$ cat config.mk
export PLATFORM = ihp-sg13g2
export DESIGN_NAME = tok_scanner
export DESIGN_NICKNAME = d
export VERILOG_FILES = /design/src/rtl/tok_pkg.sv /design/src/rtl/tok_scanner_char_class.sv /design/src/rtl/tok_scanner.sv
export SDC_FILE = /design/constraint.sdc
export NUM_CORES = 1
export LEC_CHECK = 0
export ABC_AREA = 1
export BUFFER_PORTS_ARGS = -buffer_cell sg13g2_buf_4
export CAP_MARGIN = 20
export CORE_AREA = 35 35 103 106
export CTS_CLUSTER_SIZE = 5
export DETAILED_ROUTE_END_ITERATION = 6
export DIE_AREA = 0 0 138 141
export HOLD_SLACK_MARGIN = 0.15
export PLACE_DENSITY = 0.7
export SYNTH_ARGS = -nofsm -noshare
export SYNTH_HDL_FRONTEND = slang
export SYNTH_SLANG_ARGS = --single-unit
$ cat constraint.sdc
create_clock -name clk -period 3.1 [get_ports clk]
set_input_delay 0.31 -clock clk [delete_from_list [all_inputs] [get_ports clk]]
set_output_delay 0.31 -clock clk [all_outputs]
set_load 0.02 [all_outputs]
$ cat src/rtl/tok_pkg.sv
// Shared definitions for the character-stream lexer and its helpers.
//   state_t        : lexer FSM states (S_IDLE .. S_BAD)
//   TOK_*          : token-type codes driven on tok_type
//   CH_*           : ASCII range limits for letters, digits and underscore
//   state_to_tok() : token type reported when a token ends in a given state
package tok_pkg;

  typedef enum logic [1:0] {
    S_IDLE,
    S_IDENT,
    S_NUMBER,
    S_BAD
  } state_t;

  localparam logic [1:0] TOK_NONE  = 2'd0;
  localparam logic [1:0] TOK_IDENT = 2'd1;
  localparam logic [1:0] TOK_NUM   = 2'd2;
  localparam logic [1:0] TOK_BAD   = 2'd3;

  localparam logic [7:0] CH_UPPER_LO = 8'd65;   // 'A'
  localparam logic [7:0] CH_UPPER_HI = 8'd90;   // 'Z'
  localparam logic [7:0] CH_LOWER_LO = 8'd97;   // 'a'
  localparam logic [7:0] CH_LOWER_HI = 8'd122;  // 'z'
  localparam logic [7:0] CH_DIGIT_LO = 8'd48;   // '0'
  localparam logic [7:0] CH_DIGIT_HI = 8'd57;   // '9'
  localparam logic [7:0] CH_US       = 8'd95;   // '_'

  function automatic logic [1:0] state_to_tok(input state_t s);
    logic [1:0] t;
    t = TOK_NONE;
    case (s)
      S_IDENT:  t = TOK_IDENT;
      S_NUMBER: t = TOK_NUM;
      S_BAD:    t = TOK_BAD;
      default:  t = TOK_NONE;
    endcase
    return t;
  endfunction

endpackage

$ cat src/rtl/tok_scanner_char_class.sv
// char_class: combinational ASCII classifier.
//   char      in  8  character to classify
//   is_letter out 1  A-Z, a-z, and '_' when ALLOW_US != 0
//   is_digit  out 1  0-9
// Anything that is neither is a delimiter.
module char_class
  import tok_pkg::*;
#(
  parameter int ALLOW_US = 1
) (
  input  logic [7:0] char,
  output logic       is_letter,
  output logic       is_digit
);

  logic upper;
  logic lower;
  logic us;

  always_comb begin
    upper     = (char >= CH_UPPER_LO) && (char <= CH_UPPER_HI);
    lower     = (char >= CH_LOWER_LO) && (char <= CH_LOWER_HI);
    us        = (ALLOW_US != 0) && (char == CH_US);
    is_letter = upper || lower || us;
    is_digit  = (char >= CH_DIGIT_LO) && (char <= CH_DIGIT_HI);
  end

endmodule

$ cat src/rtl/tok_scanner.sv
// tok_scanner: lexer splitting a character stream into IDENT / NUMBER / BAD
// tokens and emitting a registered descriptor one cycle after each delimiter.
//   clk, reset  : single clock, synchronous active-high reset
//   char        : input character, accepted when char_valid is high
//   flush       : end of stream, acts as a delimiter this cycle
//   tok_valid   : one-cycle pulse, descriptor below is fresh
//   tok_type    : TOK_NONE/IDENT/NUM/BAD, held until the next token
//   tok_len     : accepted characters in the token, saturated at MAX_LEN
//   tok_ovf     : token was longer than MAX_LEN
//   id_digit    : in IDENT and the last accepted character was a digit
module tok_scanner
  import tok_pkg::*;
#(
  parameter int MAX_LEN  = 16,
  parameter int LEN_W    = $clog2(MAX_LEN + 1),
  parameter int ALLOW_US = 1
) (
  input  logic             clk,
  input  logic             reset,
  input  logic [7:0]       char,
  input  logic             char_valid,
  input  logic             flush,
  output logic             tok_valid,
  output logic [1:0]       tok_type,
  output logic [LEN_W-1:0] tok_len,
  output logic             tok_ovf,
  output logic             id_digit
);

  localparam logic [LEN_W-1:0] LEN_MAX = LEN_W'(MAX_LEN);
  localparam logic [LEN_W-1:0] LEN_ONE = LEN_W'(1);

  state_t state, state_nx, mid_state;

  logic [LEN_W-1:0] len, len_nx, mid_len;
  logic             ovf, ovf_nx, mid_ovf;
  logic             tv_nx, to_nx, id_nx;
  logic [1:0]       tt_nx;
  logic [LEN_W-1:0] tl_nx;

  logic is_letter;
  logic is_digit;
  logic tok_char;
  logic end_tok;

  char_class #(
    .ALLOW_US(ALLOW_US)
  ) u_class (
    .char     (char),
    .is_letter(is_letter),
    .is_digit (is_digit)
  );

  // The character (if any) is folded into the token first (mid_*), then a
  // delimiter or flush closes whatever token that leaves. This lets flush
  // with a valid letter/digit append that char before emitting.
  always_comb begin
    state_nx  = state;
    len_nx    = len;
    ovf_nx    = ovf;
    tv_nx     = 1'b0;
    tt_nx     = tok_type;
    tl_nx     = tok_len;
    to_nx     = tok_ovf;
    id_nx     = id_digit;
    mid_state = state;
    mid_len   = len;
    mid_ovf   = ovf;

    tok_char = char_valid && (is_letter || is_digit);
    end_tok  = flush || (char_valid && !tok_char);

    if (tok_char) begin
      if (state == S_IDLE) begin
        mid_state = is_letter ? S_IDENT : S_NUMBER;
        mid_len   = LEN_ONE;
        mid_ovf   = 1'b0;
      end else begin
        if ((state == S_NUMBER) && is_letter) begin
          mid_state = S_BAD;
        end
        if (len == LEN_MAX) begin
          mid_ovf = 1'b1;
        end else begin
          mid_len = len + LEN_ONE;
        end
      end
      id_nx = (state == S_IDENT) && is_digit;
    end

    if (end_tok) begin
      id_nx    = 1'b0;
      state_nx = S_IDLE;
      len_nx   = '0;
      ovf_nx   = 1'b0;
      if (mid_state != S_IDLE) begin
        tv_nx = 1'b1;
        tt_nx = state_to_tok(mid_state);
        tl_nx = mid_len;
        to_nx = mid_ovf;
      end
    end else begin
      state_nx = mid_state;
      len_nx   = mid_len;
      ovf_nx   = mid_ovf;
    end
  end

  always_ff @(posedge clk) begin
    if (reset) begin
      state     <= S_IDLE;
      len       <= '0;
      ovf       <= 1'b0;
      tok_valid <= 1'b0;
      tok_type  <= TOK_NONE;
      tok_len   <= '0;
      tok_ovf   <= 1'b0;
      id_digit  <= 1'b0;
    end else begin
      state     <= state_nx;
      len       <= len_nx;
      ovf       <= ovf_nx;
      tok_valid <= tv_nx;
      tok_type  <= tt_nx;
      tok_len   <= tl_nx;
      tok_ovf   <= to_nx;
      id_digit  <= id_nx;
    end
  end

endmodule

### Word level (Yosys, flattened, before mapping)

Cells that the tools add are included.

| operators by class | value |
|---|---|
| reduce and logical (&&, ||, !) cells | 17 |
| order comparisons | 6 |
| multiplexer cells | 12 |
| equal/unequal tests | 7 |
| $add $sub $neg | 1 |
| bitwise logic cells | 1 |

Operator list:

| operator | number |
|---|---|
| $ge A8 B7 Y1 const B | 2 |
| $le A8 B7 Y1 const B | 2 |
| $mux W5 | 3 |
| $eq A8 B7 Y1 const B | 1 |
| $ge A8 B6 Y1 const B | 1 |
| $le A8 B6 Y1 const B | 1 |
| $mux W2 | 4 |
| $logic_and A1 B1 Y1 | 7 |
| $eq A2 B2 Y1 const B | 3 |
| $pmux W2 S3 | 1 |
| $add A5 B1 Y5 const B | 1 |
| $eq A5 B5 Y1 const B | 1 |
| $eq A2 B1 Y1 const B | 2 |
| $logic_or A1 B1 Y1 | 4 |
| $mux W1 | 4 |
| $reduce_or A2 Y1 | 2 |
| $logic_not A2 Y1 | 1 |
| $reduce_and A2 Y1 | 1 |
| $reduce_bool A2 Y1 | 1 |
| $logic_not A1 Y1 | 1 |
| $not A1 Y1 | 1 |

| word-level totals | value |
|---|---|
| flip-flop bits (word level) | 18 |
| word-level logic and storage cells | 52 |
| input bits | 12 |
| output and inout port bits | 10 |

### Depth between registers and ports, before layout

Gate-level depths: netlist of run 1.

| depth | value |
|---|---|
| word-level depth | 11 |
| depth in mapped cells | 13 |
| depth with buffers taken out | 13 |

### Cells and area by module

From an unflattened synthesis of run 1, not the netlist that was laid out.

| unflattened totals | value |
|---|---|
| cells, all modules | 122 |
| area, all modules | 1743.6 sq um |

Modules (own cells, without submodules):

| module | times used | cells an instance | sequential area each (sq um) | area an instance (sq um) |
|---|---|---|---|---|
| tok_scanner | 1 | 107 | 881.8 | 1607.6 |
| char_class | 1 | 15 | 0.0 | 136.1 |

### Worst setup path before layout of run 1

No wires, ideal clock.

| path | value |
|---|---|
| kind | input port to flip-flop |
| start | input port char[1] |
| end | register tok_len[0] |
| arrival time | 1.118 ns |
| buffers on the path | 0 |
| setup slack | 1.857 ns |
| stages on the path | 11 |
| required time | 2.975 ns |
| library setup time | 0.125 ns |
| path through | nor2_1 > nand2_1 > nand2_1 > nand3_1 > nand2_2 > nand2_2 > o21ai_1 > nand2_2 > nand2_2 > nor2_1 > nor3_2 |

| on the way | value |
|---|---|
| word-level cells in the longest chain between the ends | 10 |
| elaborated cells between the ends (all ways) | 25 |
| classes of those cells | order compare (6); eq/ne (1); mux (5); reduce/logical (13) |

Ends and longest elaborated chain:

| what | RTL line | text |
|---|---|---|
| start: declaration | tok_scanner.sv:20 | `input logic [7:0] char,` |
| $ge A8 B7 Y1, or another cell as far along | tok_scanner_char_class.sv:21 | `upper = (char >= CH_UPPER_LO) && (char <= CH_UPPER_HI);` |
| $logic_and A1 B1 Y1, on equally long branches | tok_scanner_char_class.sv:21, tok_scanner_char_class.sv:22 |  |
| $logic_or A1 B1 Y1 (2 in a row) | tok_scanner_char_class.sv:24 | `is_letter = upper \|\| lower \|\| us;` |
| $logic_and A1 B1 Y1 / $logic_or A1 B1 Y1 (equally long branches) | tok_scanner.sv:79, tok_scanner.sv:70 |  |
| $mux W2 / $logic_and A1 B1 Y1 (equally long branches) | tok_scanner.sv:79, tok_scanner.sv:70 |  |
| $mux W2 / $logic_not A1 Y1 (equally long branches) | tok_scanner.sv:74, tok_scanner.sv:71 |  |
| $mux W2 / $logic_and A1 B1 Y1 (equally long branches) | tok_scanner.sv:73, tok_scanner.sv:71 |  |
| $reduce_bool A2 Y1 / $logic_or A1 B1 Y1 (equally long branches) | tok_scanner.sv:96, tok_scanner.sv:71 |  |
| $reduce_and A2 Y1 (no source line) | - |  |
| end signal: assignment | tok_scanner.sv:125 | `tok_len <= tl_nx;` |
| end: declaration | tok_scanner.sv:25 | `output logic [LEN_W-1:0] tok_len,` |

Parallel ways exist; a longest one is shown, timed or not.
A chain may end at the register's enable or synchronous reset.

### Worst setup path after layout of run 1

| path | value |
|---|---|
| start | input port char[3] |
| end | register tok_ovf |

| on the way | value |
|---|---|
| word-level cells in the longest chain between the ends | 10 |
| elaborated cells between the ends (all ways) | 25 |
| classes of those cells | order compare (6); eq/ne (1); mux (5); reduce/logical (13) |

Ends and longest elaborated chain:

| what | RTL line | text |
|---|---|---|
| $ge A8 B7 Y1, or another cell as far along | tok_scanner_char_class.sv:21 |  |
| $logic_and A1 B1 Y1, on equally long branches | tok_scanner_char_class.sv:21, tok_scanner_char_class.sv:22 |  |
| $logic_or A1 B1 Y1 (2 in a row) | tok_scanner_char_class.sv:24 |  |
| $logic_and A1 B1 Y1 / $logic_or A1 B1 Y1 (equally long branches) | tok_scanner.sv:79, tok_scanner.sv:70 |  |
| $mux W2 / $logic_and A1 B1 Y1 (equally long branches) | tok_scanner.sv:79, tok_scanner.sv:70 |  |
| $mux W2 / $logic_not A1 Y1 (equally long branches) | tok_scanner.sv:74, tok_scanner.sv:71 |  |
| $mux W2 / $logic_and A1 B1 Y1 (equally long branches) | tok_scanner.sv:73, tok_scanner.sv:71 |  |
| $reduce_bool A2 Y1 / $logic_or A1 B1 Y1 (equally long branches) | tok_scanner.sv:96, tok_scanner.sv:71 |  |
| $reduce_and A2 Y1 (no source line) | - |  |
| end signal: assignment | tok_scanner.sv:126 | `tok_ovf <= to_nx;` |
| end: declaration | tok_scanner.sv:26 | `output logic tok_ovf,` |

Parallel ways exist; a longest one is shown, timed or not.

==> results of run 1 <==
==> layout by cell type (no fill, tap or decap), drive strengths merged, types with 4 or more instances in the layout <==
| master | n |
|---|---|
| nor3 | 4 |
| tiehi | 18 |
| nand4 | 4 |
| buf | 28 |
| nor2b | 9 |
| o21ai | 6 |
| nand3 | 8 |
| inv | 20 |
| a21oi | 8 |
| nor2 | 18 |
| dfrbpq | 18 |
| nand2 | 25 |
==> cells in the mapped netlist <==
cell             instances  share of area [%]
sg13g2_a21oi_1           8                4.1
sg13g2_nor3_1            1               0.52
sg13g2_nor2_2            4                2.5
sg13g2_nor2b_1           9                4.7
sg13g2_nor2_1           14                5.8
sg13g2_inv_1            17                5.3
sg13g2_o21ai_1           6                3.1
sg13g2_dfrbpq_1         18                 50
sg13g2_nand2_1          20                8.3
sg13g2_mux2_1            1                1.0
sg13g2_tiehi             1               0.41
sg13g2_nand2_2           5                3.1
sg13g2_nand2b_2          1               0.83
sg13g2_nor3_2            3                2.8
sg13g2_nand4_1           4                2.5
sg13g2_inv_4             1               0.62
sg13g2_nand3_1           8                4.1
==> sequential cells by signal, summed over array words and instances, names as in the netlist <==
name       count
id_digit       1
len            5
ovf            1
state          2
tok_len        5
tok_ovf        1
tok_type       2
tok_valid      1
==> per-layer routing <==
layer | up-vias | track usage [%] | wire length [microns]
Metal5 | - | 0 | 0
Metal4 | 0 | 0 | 64
Metal3 | 10 | 3.634 | 1302
Metal2 | 353 | 6.697 | 2005
Metal1 | 476 | - | -
==> area by class of cell <==
class                   count  area, sq um
tie cells                  18        130.6
inverters                  18        103.4
clock inverters             2        10.89
clock buffers               5        45.36
repair buffers             23        319.3
multi-input cells          84        760.2
fillers                   282         2353
flip-flops and latches     18        881.8
==> through the flow <==
stage / power (uW) / area, sq um / std cells
floorplan: 348.5 / 1876 / 138
global placement: 368.9 / 2195 / 161
detailed placement: 370.3 / 2195 / 161
CTS: 452.5 / 2252 / 168
global route: 464.9 / 2252 / 168
finish: 449.0 / 2252 / 168
==> worst min path at each step <==
| stage | start | endpoint | depth (start not counted) |
|---|---|---|---|
| 4_1_cts | reset | tok_type[0] | 2 |
| 3_5_place_dp | id_digit | id_digit | 2 |
| 3_3_place_gp | id_digit | id_digit | 2 |
| 5_1_grt | reset | tok_type[0] | 2 |
| 2_1_floorplan | state[0] | id_digit | 2 |
| 6_report | reset | tok_type[0] | 2 |
==> cell families (layout without fill, tap and decap cells) <==
logic type,count (synthesis),count (layout),synth area share [%]
simple gates,69,69,35.09
buf+inv,18,48,5.901
flops,18,18,50.31
mux,1,1,1.035
other cells,1,18,0.4141
compound gates,14,14,7.246
==> power by group through the flow <==
stage | Combinational [uW] | Sequential (uW) | Clock, uW
after floorplan | 19.2 | 329 | 0
after global placement | 42.2 | 327 | 0
after detailed placement | 43.4 | 327 | 0
after CTS | 43.6 | 321 | 87.5
after global routing | 47.8 | 321 | 95.8
final | 43.2 | 322 | 84.3
==> results summary, run 1 <==
The number of warning messages in the yosys log is 1. The worst-path maximum fanout came out at 7. The area growth from synthesis to final layout is 28.47%. The critical path crosses 12 cells after its start point. The cell that appears most often on the critical path is sg13g2_nand2_2. The number of buffers on the longest clock path is 2. TritonCTS built the clock tree. For this block, the routed nets add up to between 3000 and 4000 microns of wire. Measured on the finished design, the core utilization comes to 48.90%.

The worst register-to-register path ends at tok_ovf. The clock slew at the register clock pins of the worst setup and hold paths came out at 60 ps. STA classifies the critical path startpoint as a primary input. The average instance in the mapped netlist occupies 14.49 sq um. The post-route clock period utilization came out at 44.94%. The part of the total power dissipated in the clock network is 18.8%. The count of nets after finishing came out at 180.

The max-fanout violation count came out at 0. The detailed-route wire length per cell is 20.07 microns. For the pin with the worst max-slew slack, the measured transition is 202.7 ps. The global-route total usage across every layer is ~2.5%. In this run the critical register-to-register path is launched from state[0].

Cell internal power was estimated by the tool at 373.4 uW. The sequential share of the synthesized area is 50.31%. The cell area after synthesis is 1753 sq um. The leftover overflow at the end of global routing is 0. The post-cts gate resize count came out at 0.

The area of the placeable core came out at 4605 sq um. The number of design-rule violations left by the first detailed-router iteration is 28. From bottom edge to top edge, the die measures 141 microns. The flow ran to the end, and the final reports show no timing, DRC or antenna violations. The worst vdd rail ir drop came out at approximately 1800 uV. Traced cell by cell, the critical path runs through buf_4 > nand3_1 > nand2_1 > nand3_1 > nand2_2 > nand2_2 > o21ai_1 > nand2_2 > nand2_2 > buf_1 > nor2_1 > nor3_2.

Power spread over the standard cell area amounts to 199.4 nW/um^2. The combinational group share of total power came out at 9.6%. At the worst endpoint, the required time is between 3000 and 4000 ps. The number of register bits inferred by synthesis is 18. The path depth of the worst reg2reg path is 8. Setup repair after global routing left no endpoint under its margin. In the synthesized netlist, the number of instances is around 120. The I/O pin count came out at 22. In this run the power spent charging and discharging nets is 75.51 uW. The beginning of the critical path is char[3]. The critical path is of the primary input to register type. For this configuration, the core starts out at a cell density of 38.06%.

Routability-driven placement finished with a final weighted congestion of 0.4862. Of the cells placed in the final design, the portion with a size suffix greater than 1 is 23.81%. The tightest hold path in the finished design has a slack of 277.0 ps. The relative contribution of sequential cells to total power came out at 71.6%. In this run the worst hold path is classified as primary input to register. The critical path's largest stage delay came out at 190 ps. The least setup slack across all paths after layout is around 1700 ps.

The number of sinks driven by the clock tree is 18. The number of buffers and inverters on the critical path is 2. The final setup violation count came out at 0. The die outline area is 19,460 sq um.

Row generation in the floorplan step produced 18 rows. The final clock skew came out at 6.556 ps. The number of distinct library cell variants in the gate-level netlist after synthesis is 17. The number of buffers added to fix hold violations after cts came out at 0.

The antenna violation net count after detailed routing is 0. Headroom to the max-slew limit came out at 91.92%. The width of the die is around 140 microns.

The average vias per placed instance came out at 4.994. The final number of hold-violating endpoints was 0. For this run, the detailed router's first-pass iteration total came to 4. The number of port buffers is 21. Prior to clock tree synthesis, the placed netlist has a worst setup slack of 1517 ps.

Counting the buffers created by CTS gives 5. CTS placed an instance of sg13g2_buf_2 at the clock tree root. The most critical setup path has its endpoint at tok_ovf.

Max-cap violations in this run came to 0. The inserted tap cell count came out at 0. Summing over every cut layer, the via total after detailed routing is ~840. Data on the critical path arrives at its endpoint at roughly 1500 ps. The number of diodes added for antenna fixing came out at 0. The worst setup path is captured at a register. The via count of the first global-routing pass is 865. The clock insertion delay at the later pin of the skew report came out at 190 ps. The net switching fraction of the power came out at ~17%. Buffers added to address setup during post-CTS repair amount to 0. The final routed DRC violation total came out at 0. The largest individual stage delay along the critical path comes from the cell sg13g2_o21ai_1.

The first-pass GRT wire length came out at 5306 microns. In the final timing run, aggregate negative setup slack is 0 ps. After legalization and detailed placement, the total HPWL measured approximately 3000 microns. The achievable frequency is ~720 MHz.

The initial antenna violation count is 0. Among cell families on the critical path, the largest total delay comes from simple AND/OR/NAND/NOR gates. The maximum number of pins on one net before global-route repair came out at 8. The leakage power summed over all cells is about 0.16 uW. Across all register-to-register paths, the minimum setup slack is 1950 ps.

The final count of pins violating max slew is 0. The maximum level of the CTS H-tree came out at 2. The post-route minimum period is 1393 ps.
Power figures use the tool's default switching activity.
==> run 2: changes to the inputs <==
Clock period 3.1 ns to 1.3 ns, I/O delays scaled along.
==> results summary, run 2 (same netlist as run 1, synthesis figures left out) <==
The cell total after placement came out at 164. The worst setup path is of the primary input to register kind. The number of iterations in the first detailed-routing pass came out at 4.

Wires add up to around 3600 microns. The worst register-to-register path begins at len[0]. The worst vdd rail ir drop is 4711 uV. The maximum number of pins on one net before global-route repair came out at 9.

The final count of pins violating max slew is 0. The first global-routing pass estimated 5680 microns of wire. The post-route setup TNS is 0 ps. During tapcell insertion the tool placed 0 well taps.

The total clock buffers created by CTS is 5. The area of the placeable core is 4605 sq um. TritonCTS built the clock tree. The floorplan step defined a die boundary enclosing a little under 20,000 sq um. The count of nets after finishing is 184. Pin placement for this block handled 22 I/O pins.

The tree is rooted in a sg13g2_buf_2. The height of the chip came out at 141 microns. For this design the ratio of total power to cell area is ~470 nW/um^2.

The post-route clock period utilization is 83.57%. The area growth from synthesis to final layout is 31.57%. The number of buffers on the longest clock path came out at 2. The finished layout holds 172 standard cells, fillers aside. The leakage power summed over all cells came out at roughly 0.15 uW. The worst hold path begins at char[4].

STA classifies the critical path startpoint as a primary input. The detailed-route wire length per cell came out at 20.98 microns. The clock slew at the register clock pins of the worst setup and hold paths is 60 ps.

The relative slew slack is 91.85%. Leaving out fill and tap cells, the most frequent cells in the layout are sg13g2_buf_4, sg13g2_nand2_1, sg13g2_inv_1. Timing would allow up to 920.5 MHz. In the global route stage, overall resource usage came out at 2.618%.

Routability-driven placement finished with a final weighted congestion of 0.4857. The most common library cell in the layout ignoring fill and taps is sg13g2_buf_4. The run finished with clean final reports. Setup repair after global routing left no endpoint under its margin. The max-fanout violation count is 0. STA classifies the critical path endpoint as a register. The largest registers in the layout are len: 5 flops, tok_len: 5 flops. Of the cells placed in the final design, the portion with a size suffix greater than 1 is a little under a quarter. In this run the worst path has a maximum fanout of 8.

The via count is 886. Data on the critical path arrives at its endpoint at ~1200 ps. The initial antenna violation count came out at 0. The final number of hold-violating endpoints came out at 0.

The critical path starts at char[1]. The H-tree was split into 2 levels. The via count of the first global-routing pass is a little over 900. At the worst endpoint, the required time is 1370 ps.

The tightest min-delay check is of the primary input to register type. The number of sinks driven by the clock tree came out at 18. The antenna violation net count after detailed routing is 0.

The number of cell rows is 18. The first routing iteration left 49 violations. The clock insertion delay at the later pin of the skew report came out at 190 ps.

The average vias per placed instance came out at 5.151. The actual transition at the worst max-transition pin came out at between 200 and 250 ps. After layout, the minimum clock period comes to roughly 1100 ps. The HPWL reported at the end of detailed placement came out at 3077 microns. The die is 138 microns wide. The leftover overflow at the end of global routing came out at 0. The final routed DRC violation total is 0. The number of buffers inserted by post-CTS setup repair came out at 0. The number of port buffers came out at 21. Across the routed clock network, the largest skew measured is 6.424 ps. The effective utilization at floorplan came out at 38.06%.

Setup violations remaining at the end of the flow were counted as 0. The number of diodes added for antenna fixing came out at 0. Across the run, the number of max-cap violations was 0.
==> run 2: per-layer routing <==
metal,wire (microns),part of all wire (%),track usage [%],up-vias
Metal5,0,0,0,-
Metal3,1397,39,3.723,10
Metal2,2176,60,7.159,395
Metal1,-,-,-,481
Metal4,35,0.97,0,0
==> run 2: worst max-delay path, cell delays in order <==
cell            delay, ps
sg13g2_buf_4           60
sg13g2_nor2_1          60
sg13g2_nand2_1         60
sg13g2_nand2_1         40
sg13g2_nand3_1         80
sg13g2_nand2_2         60
sg13g2_nand2_2         70
sg13g2_o21ai_1        190
sg13g2_nand2_2        110
sg13g2_nand2_2         60
sg13g2_buf_8           90
sg13g2_o21ai_1         60
sg13g2_a21oi_1         70
==> run 2: timing repair <==
action | 4_1_cts | 5_1_grt
endpoints found under the hold margin | 6 | 0
resized for setup | 0 | 0
hold buffers | 1 | 0
setup endpoints to repair | 0 | 0
==> run 2: cell type report <==
type                            instances  area [sq um]
Fill cell                             280          2299
Tie cell                               18         130.6
Inverter                               18         103.4
Clock inverter                          2         10.89
Clock buffer                            5         45.36
Sequential cell                        18         881.8
Timing Repair Buffer                   27         373.8
Multi-Input combinational cell         84         760.2
==> run 2: path summary, 6_finish.rpt <==
kind / to / slack (ps) / cells after the start
setup / recovery: tok_len[2] / 210 / 13
hold / removal: id_digit / 240 / 5
setup reg to reg: len[4] / 240 / 8
hold reg to reg: tok_type[0] / 310 / 2
==> run 2: report_power, final <==
part | total [uW] | internal, uW | switching (uW)
combinational | 110 | 52.0 | 57.7
clock | 207 | 81.1 | 126
sequential | 766 | 762 | 4.93
==> run 2: stage by stage <==
step,util (%),hold WS [ps],worst slack [ps],power (uW),area (sq um)
floorplan,-,182.7,236.9,831.0,1876
global placement,48.50,292.8,73.00,883.7,2234
detailed placement,48.50,294.4,29.87,886.8,2234
CTS,50.08,232.8,219.9,1092,2306
global route,50.08,230.3,106.7,1122,2306
finish,50.08,238.1,213.6,1084,2306
==> run 3: changes to the inputs <==
Clock period 1.3 ns to 1.05 ns, I/O delays scaled along.
==> results summary, run 3 (same netlist as run 1, synthesis figures left out) <==
The end point of the most critical hold path is id_digit. The worst setup slack for register-to-register paths is 10 ps. The number of maximum-capacitance violations came out at 0. The flow ran to the end, but the final reports show violations.

The least setup slack across all paths after layout is -8.220 ps. The start-to-end type of the worst setup path is primary input to register. The relative slew slack came out at 92.35%. The post-place setup slack is -183.2 ps. The effective utilization at floorplan came out at a little under two fifths.

The final setup violation count came out at 3. The final non-filler cell total came out at 195. The combinational group share of total power came out at 12.4%. Leaving out fill and tap cells, the most frequent cell in the layout is sg13g2_buf_1.

The relative contribution of sequential cells to total power is 69.0%. The final routed DRC violation total is 0. The number of sinks driven by the clock tree came out at 18. The net switching fraction of the power came out at 17.50%. The share of the core filled with cells in the final layout is 56.82%. The total of fill cells in the finished design came out at 259.

Buffers placed on the I/O ports in this run total 21. The worst-path maximum fanout came out at 6. After detailed placement, the design holds a cell count of between 150 and 200. The worst setup path is launched from a primary input.

Data on the critical path arrives at its endpoint at about 1100 ps. The congestion estimate from routability-driven global placement came to roughly 0.5. In this run the worst setup path begins at char[2].

The clock insertion delay at the later pin of the skew report came out at approximately 190 ps. The number of cell rows came out at 18. The via count of the first global-routing pass is roughly 960.

The height of the chip came out at 141 microns. The total clock buffers created by CTS came out at 5. The width of the die came out at 138 microns. The number of buffers on the longest clock path is 2.

The detailed-route wire length per cell came out at 20.43 microns. The final number of hold-violating endpoints was 0. The max-fanout violation count came out at 0. The core region is 4605 sq um. Across the routed clock network, the largest skew measured is 5.881 ps. The clock slew at the register clock pins of the worst setup and hold paths came out at 60 ps. 0 antenna diodes ended up in the layout. The via count came out at 959. At the worst endpoint, the required time is 1130 ps. The largest registers in the layout are len: 5 flops, tok_len: 5 flops. The area growth from synthesis to final layout is 49.28%. After global routing, the most crowded layer is Metal2.

The die outline area is 19,460 sq um. The clock root buffer is sg13g2_buf_2. The count of nets left with antenna violations once routing finished came out at 0. The achievable frequency is between 900 and 1000 MHz. The worst register-to-register path ends at tok_len[3]. Summed over all nets, the half-perimeter wirelength after detailed placement is roughly 3100 microns. The number of iterations in the first detailed-routing pass came out at 4.

The final count of pins violating max slew came out at 0. Setup repair after global routing could not meet its margin everywhere. The first-pass GRT wire length is between 5000 and 6000 microns. The worst hold path begins at char[4]. The count of nets after finishing came out at 207.

In this run the static leakage power is 0.1401 uW. The worst vdd rail ir drop is 5006 uV. For the pin with the worst max-slew slack, the measured transition is 191.7 ps.

The inserted tap cell count came out at 0. For this design the top-level I/O count stands at 22. The post-route minimum period came out at 1058 ps. Across every metal layer, demand over resource in global routing totals 2.774%.

The switching power came out at 240.7 uW. The maximum number of pins on one net before global-route repair came out at 8. The final critical path takes up 100.8% of the cycle.

The path depth of the worst reg2reg path is 10. The global-route track usage on Metal2 is 7.529%. The internal power of the cells came out at 1135 uW. The path class of the tightest hold or removal check is primary input to register. In this run the number of H-tree levels came out at 2. The leftover overflow at the end of global routing came out at 0. The share of post-route cells with drive strength above 1 is 29.23%.

Wires add up to 3983 microns. The initial antenna violation count is 0. The number of design-rule violations left by the first detailed-router iteration came out at 57. Of the total power, the clock network draws 18.6%. The worst hold path was traced through 6 stages. In the routed layout, each cell is associated on average with a via count of a little under 5. The power per standard cell area came out at 525.9 nW/um^2.

The final reports fail on setup timing. The Metal3 routing resource usage after global routing came out at 3.991%. The top cell types in the final layout, fill and taps aside, are sg13g2_buf_1, sg13g2_inv_1, sg13g2_tiehi. The startpoint identified for the worst register-to-register timing path is len[0]. STA classifies the critical path endpoint as a register. Global routing consumed, on the Metal4 layer, 0% of the routing resources.

TritonCTS built the clock tree.
-- run 3: changes by cell type in the layout (fill, tap and decap cells not counted), moves of 2 or more --
cell            delta
sg13g2_buf_1      +19
sg13g2_buf_8       +5
sg13g2_buf_4       -4
sg13g2_nor2_1      -4
sg13g2_nor2_2      +4
sg13g2_nand2_1     -3
sg13g2_nand2_2     +3
sg13g2_buf_2       +2
sg13g2_nor2b_1     -2
sg13g2_nor2b_2     +2
-- run 3: repair_timing --
item,CTS,global route
endpoints found under the setup margin,0,16
setup buffers,0,6
hold buffers,1,0
hold endpoints to repair,6,0
gates resized for setup,0,18
-- run 3: how the worst max path moves through the flow --
| stage | end |
|---|---|
| floorplan | tok_len[0] |
| global placement | tok_len[2] |
| global route | tok_ovf |
| detailed placement | tok_len[2] |
| finish | tok_len[3] |
| CTS | tok_len[4] |
-- run 3: power by group through the flow --
stage / Combinational (uW) / Sequential [uW] / Clock (uW)
2_1_floorplan: 56.8 / 972 / 0
3_3_place_gp: 146 / 964 / 0
3_5_place_dp: 149 / 965 / 0
4_1_cts: 152 / 948 / 270
5_1_grt: 186 / 948 / 293
6_report: 171 / 950 / 255
-- run 3: layout make-up --
class	instances	area (sq um)	share of cell area, %
tie cells	18	130.6	4.993
clock inverters	2	10.89	0.4161
multi-input cells	84	798.3	30.51
clock buffers	5	45.36	1.734
flip-flops and latches	18	883.6	33.77
repair buffers	50	635.0	24.27
inverters	18	112.5	4.300
-- run 3: critical path: stages --
cell and delay, ps:
sg13g2_buf_16 60, sg13g2_nor2_2 60, sg13g2_nand2_2 60, sg13g2_nand2_2 30, sg13g2_nand3_1 90, sg13g2_nand2_2 50
sg13g2_nand2_2 70, sg13g2_o21ai_1 190, sg13g2_nand2_2 100, sg13g2_nand2_2 80, sg13g2_buf_8 90, sg13g2_nand2_1 60
sg13g2_nand2_1 50, sg13g2_nor2_1 40
-- run 3: stage by stage --
step / setup TNS, ps / total power [uW] / hold WS, ps / area [sq um]
6_report: -19.16 / 1376 / 249.0 / 2616
5_1_grt: -569.9 / 1427 / 247.8 / 2616
4_1_cts: 0 / 1369 / 233.1 / 2473
3_5_place_dp: -2408 / 1114 / 277.4 / 2400
3_3_place_gp: -1345 / 1110 / 275.0 / 2400
2_1_floorplan: 0 / 1029 / 157.7 / 1876
-- run 3: metal layers --
layer / vias up / wire length, microns
Metal4: 2 / 128
Metal2: 405 / 2406
Metal5: - / 6
Metal3: 25 / 1440
Metal1: 527 / -
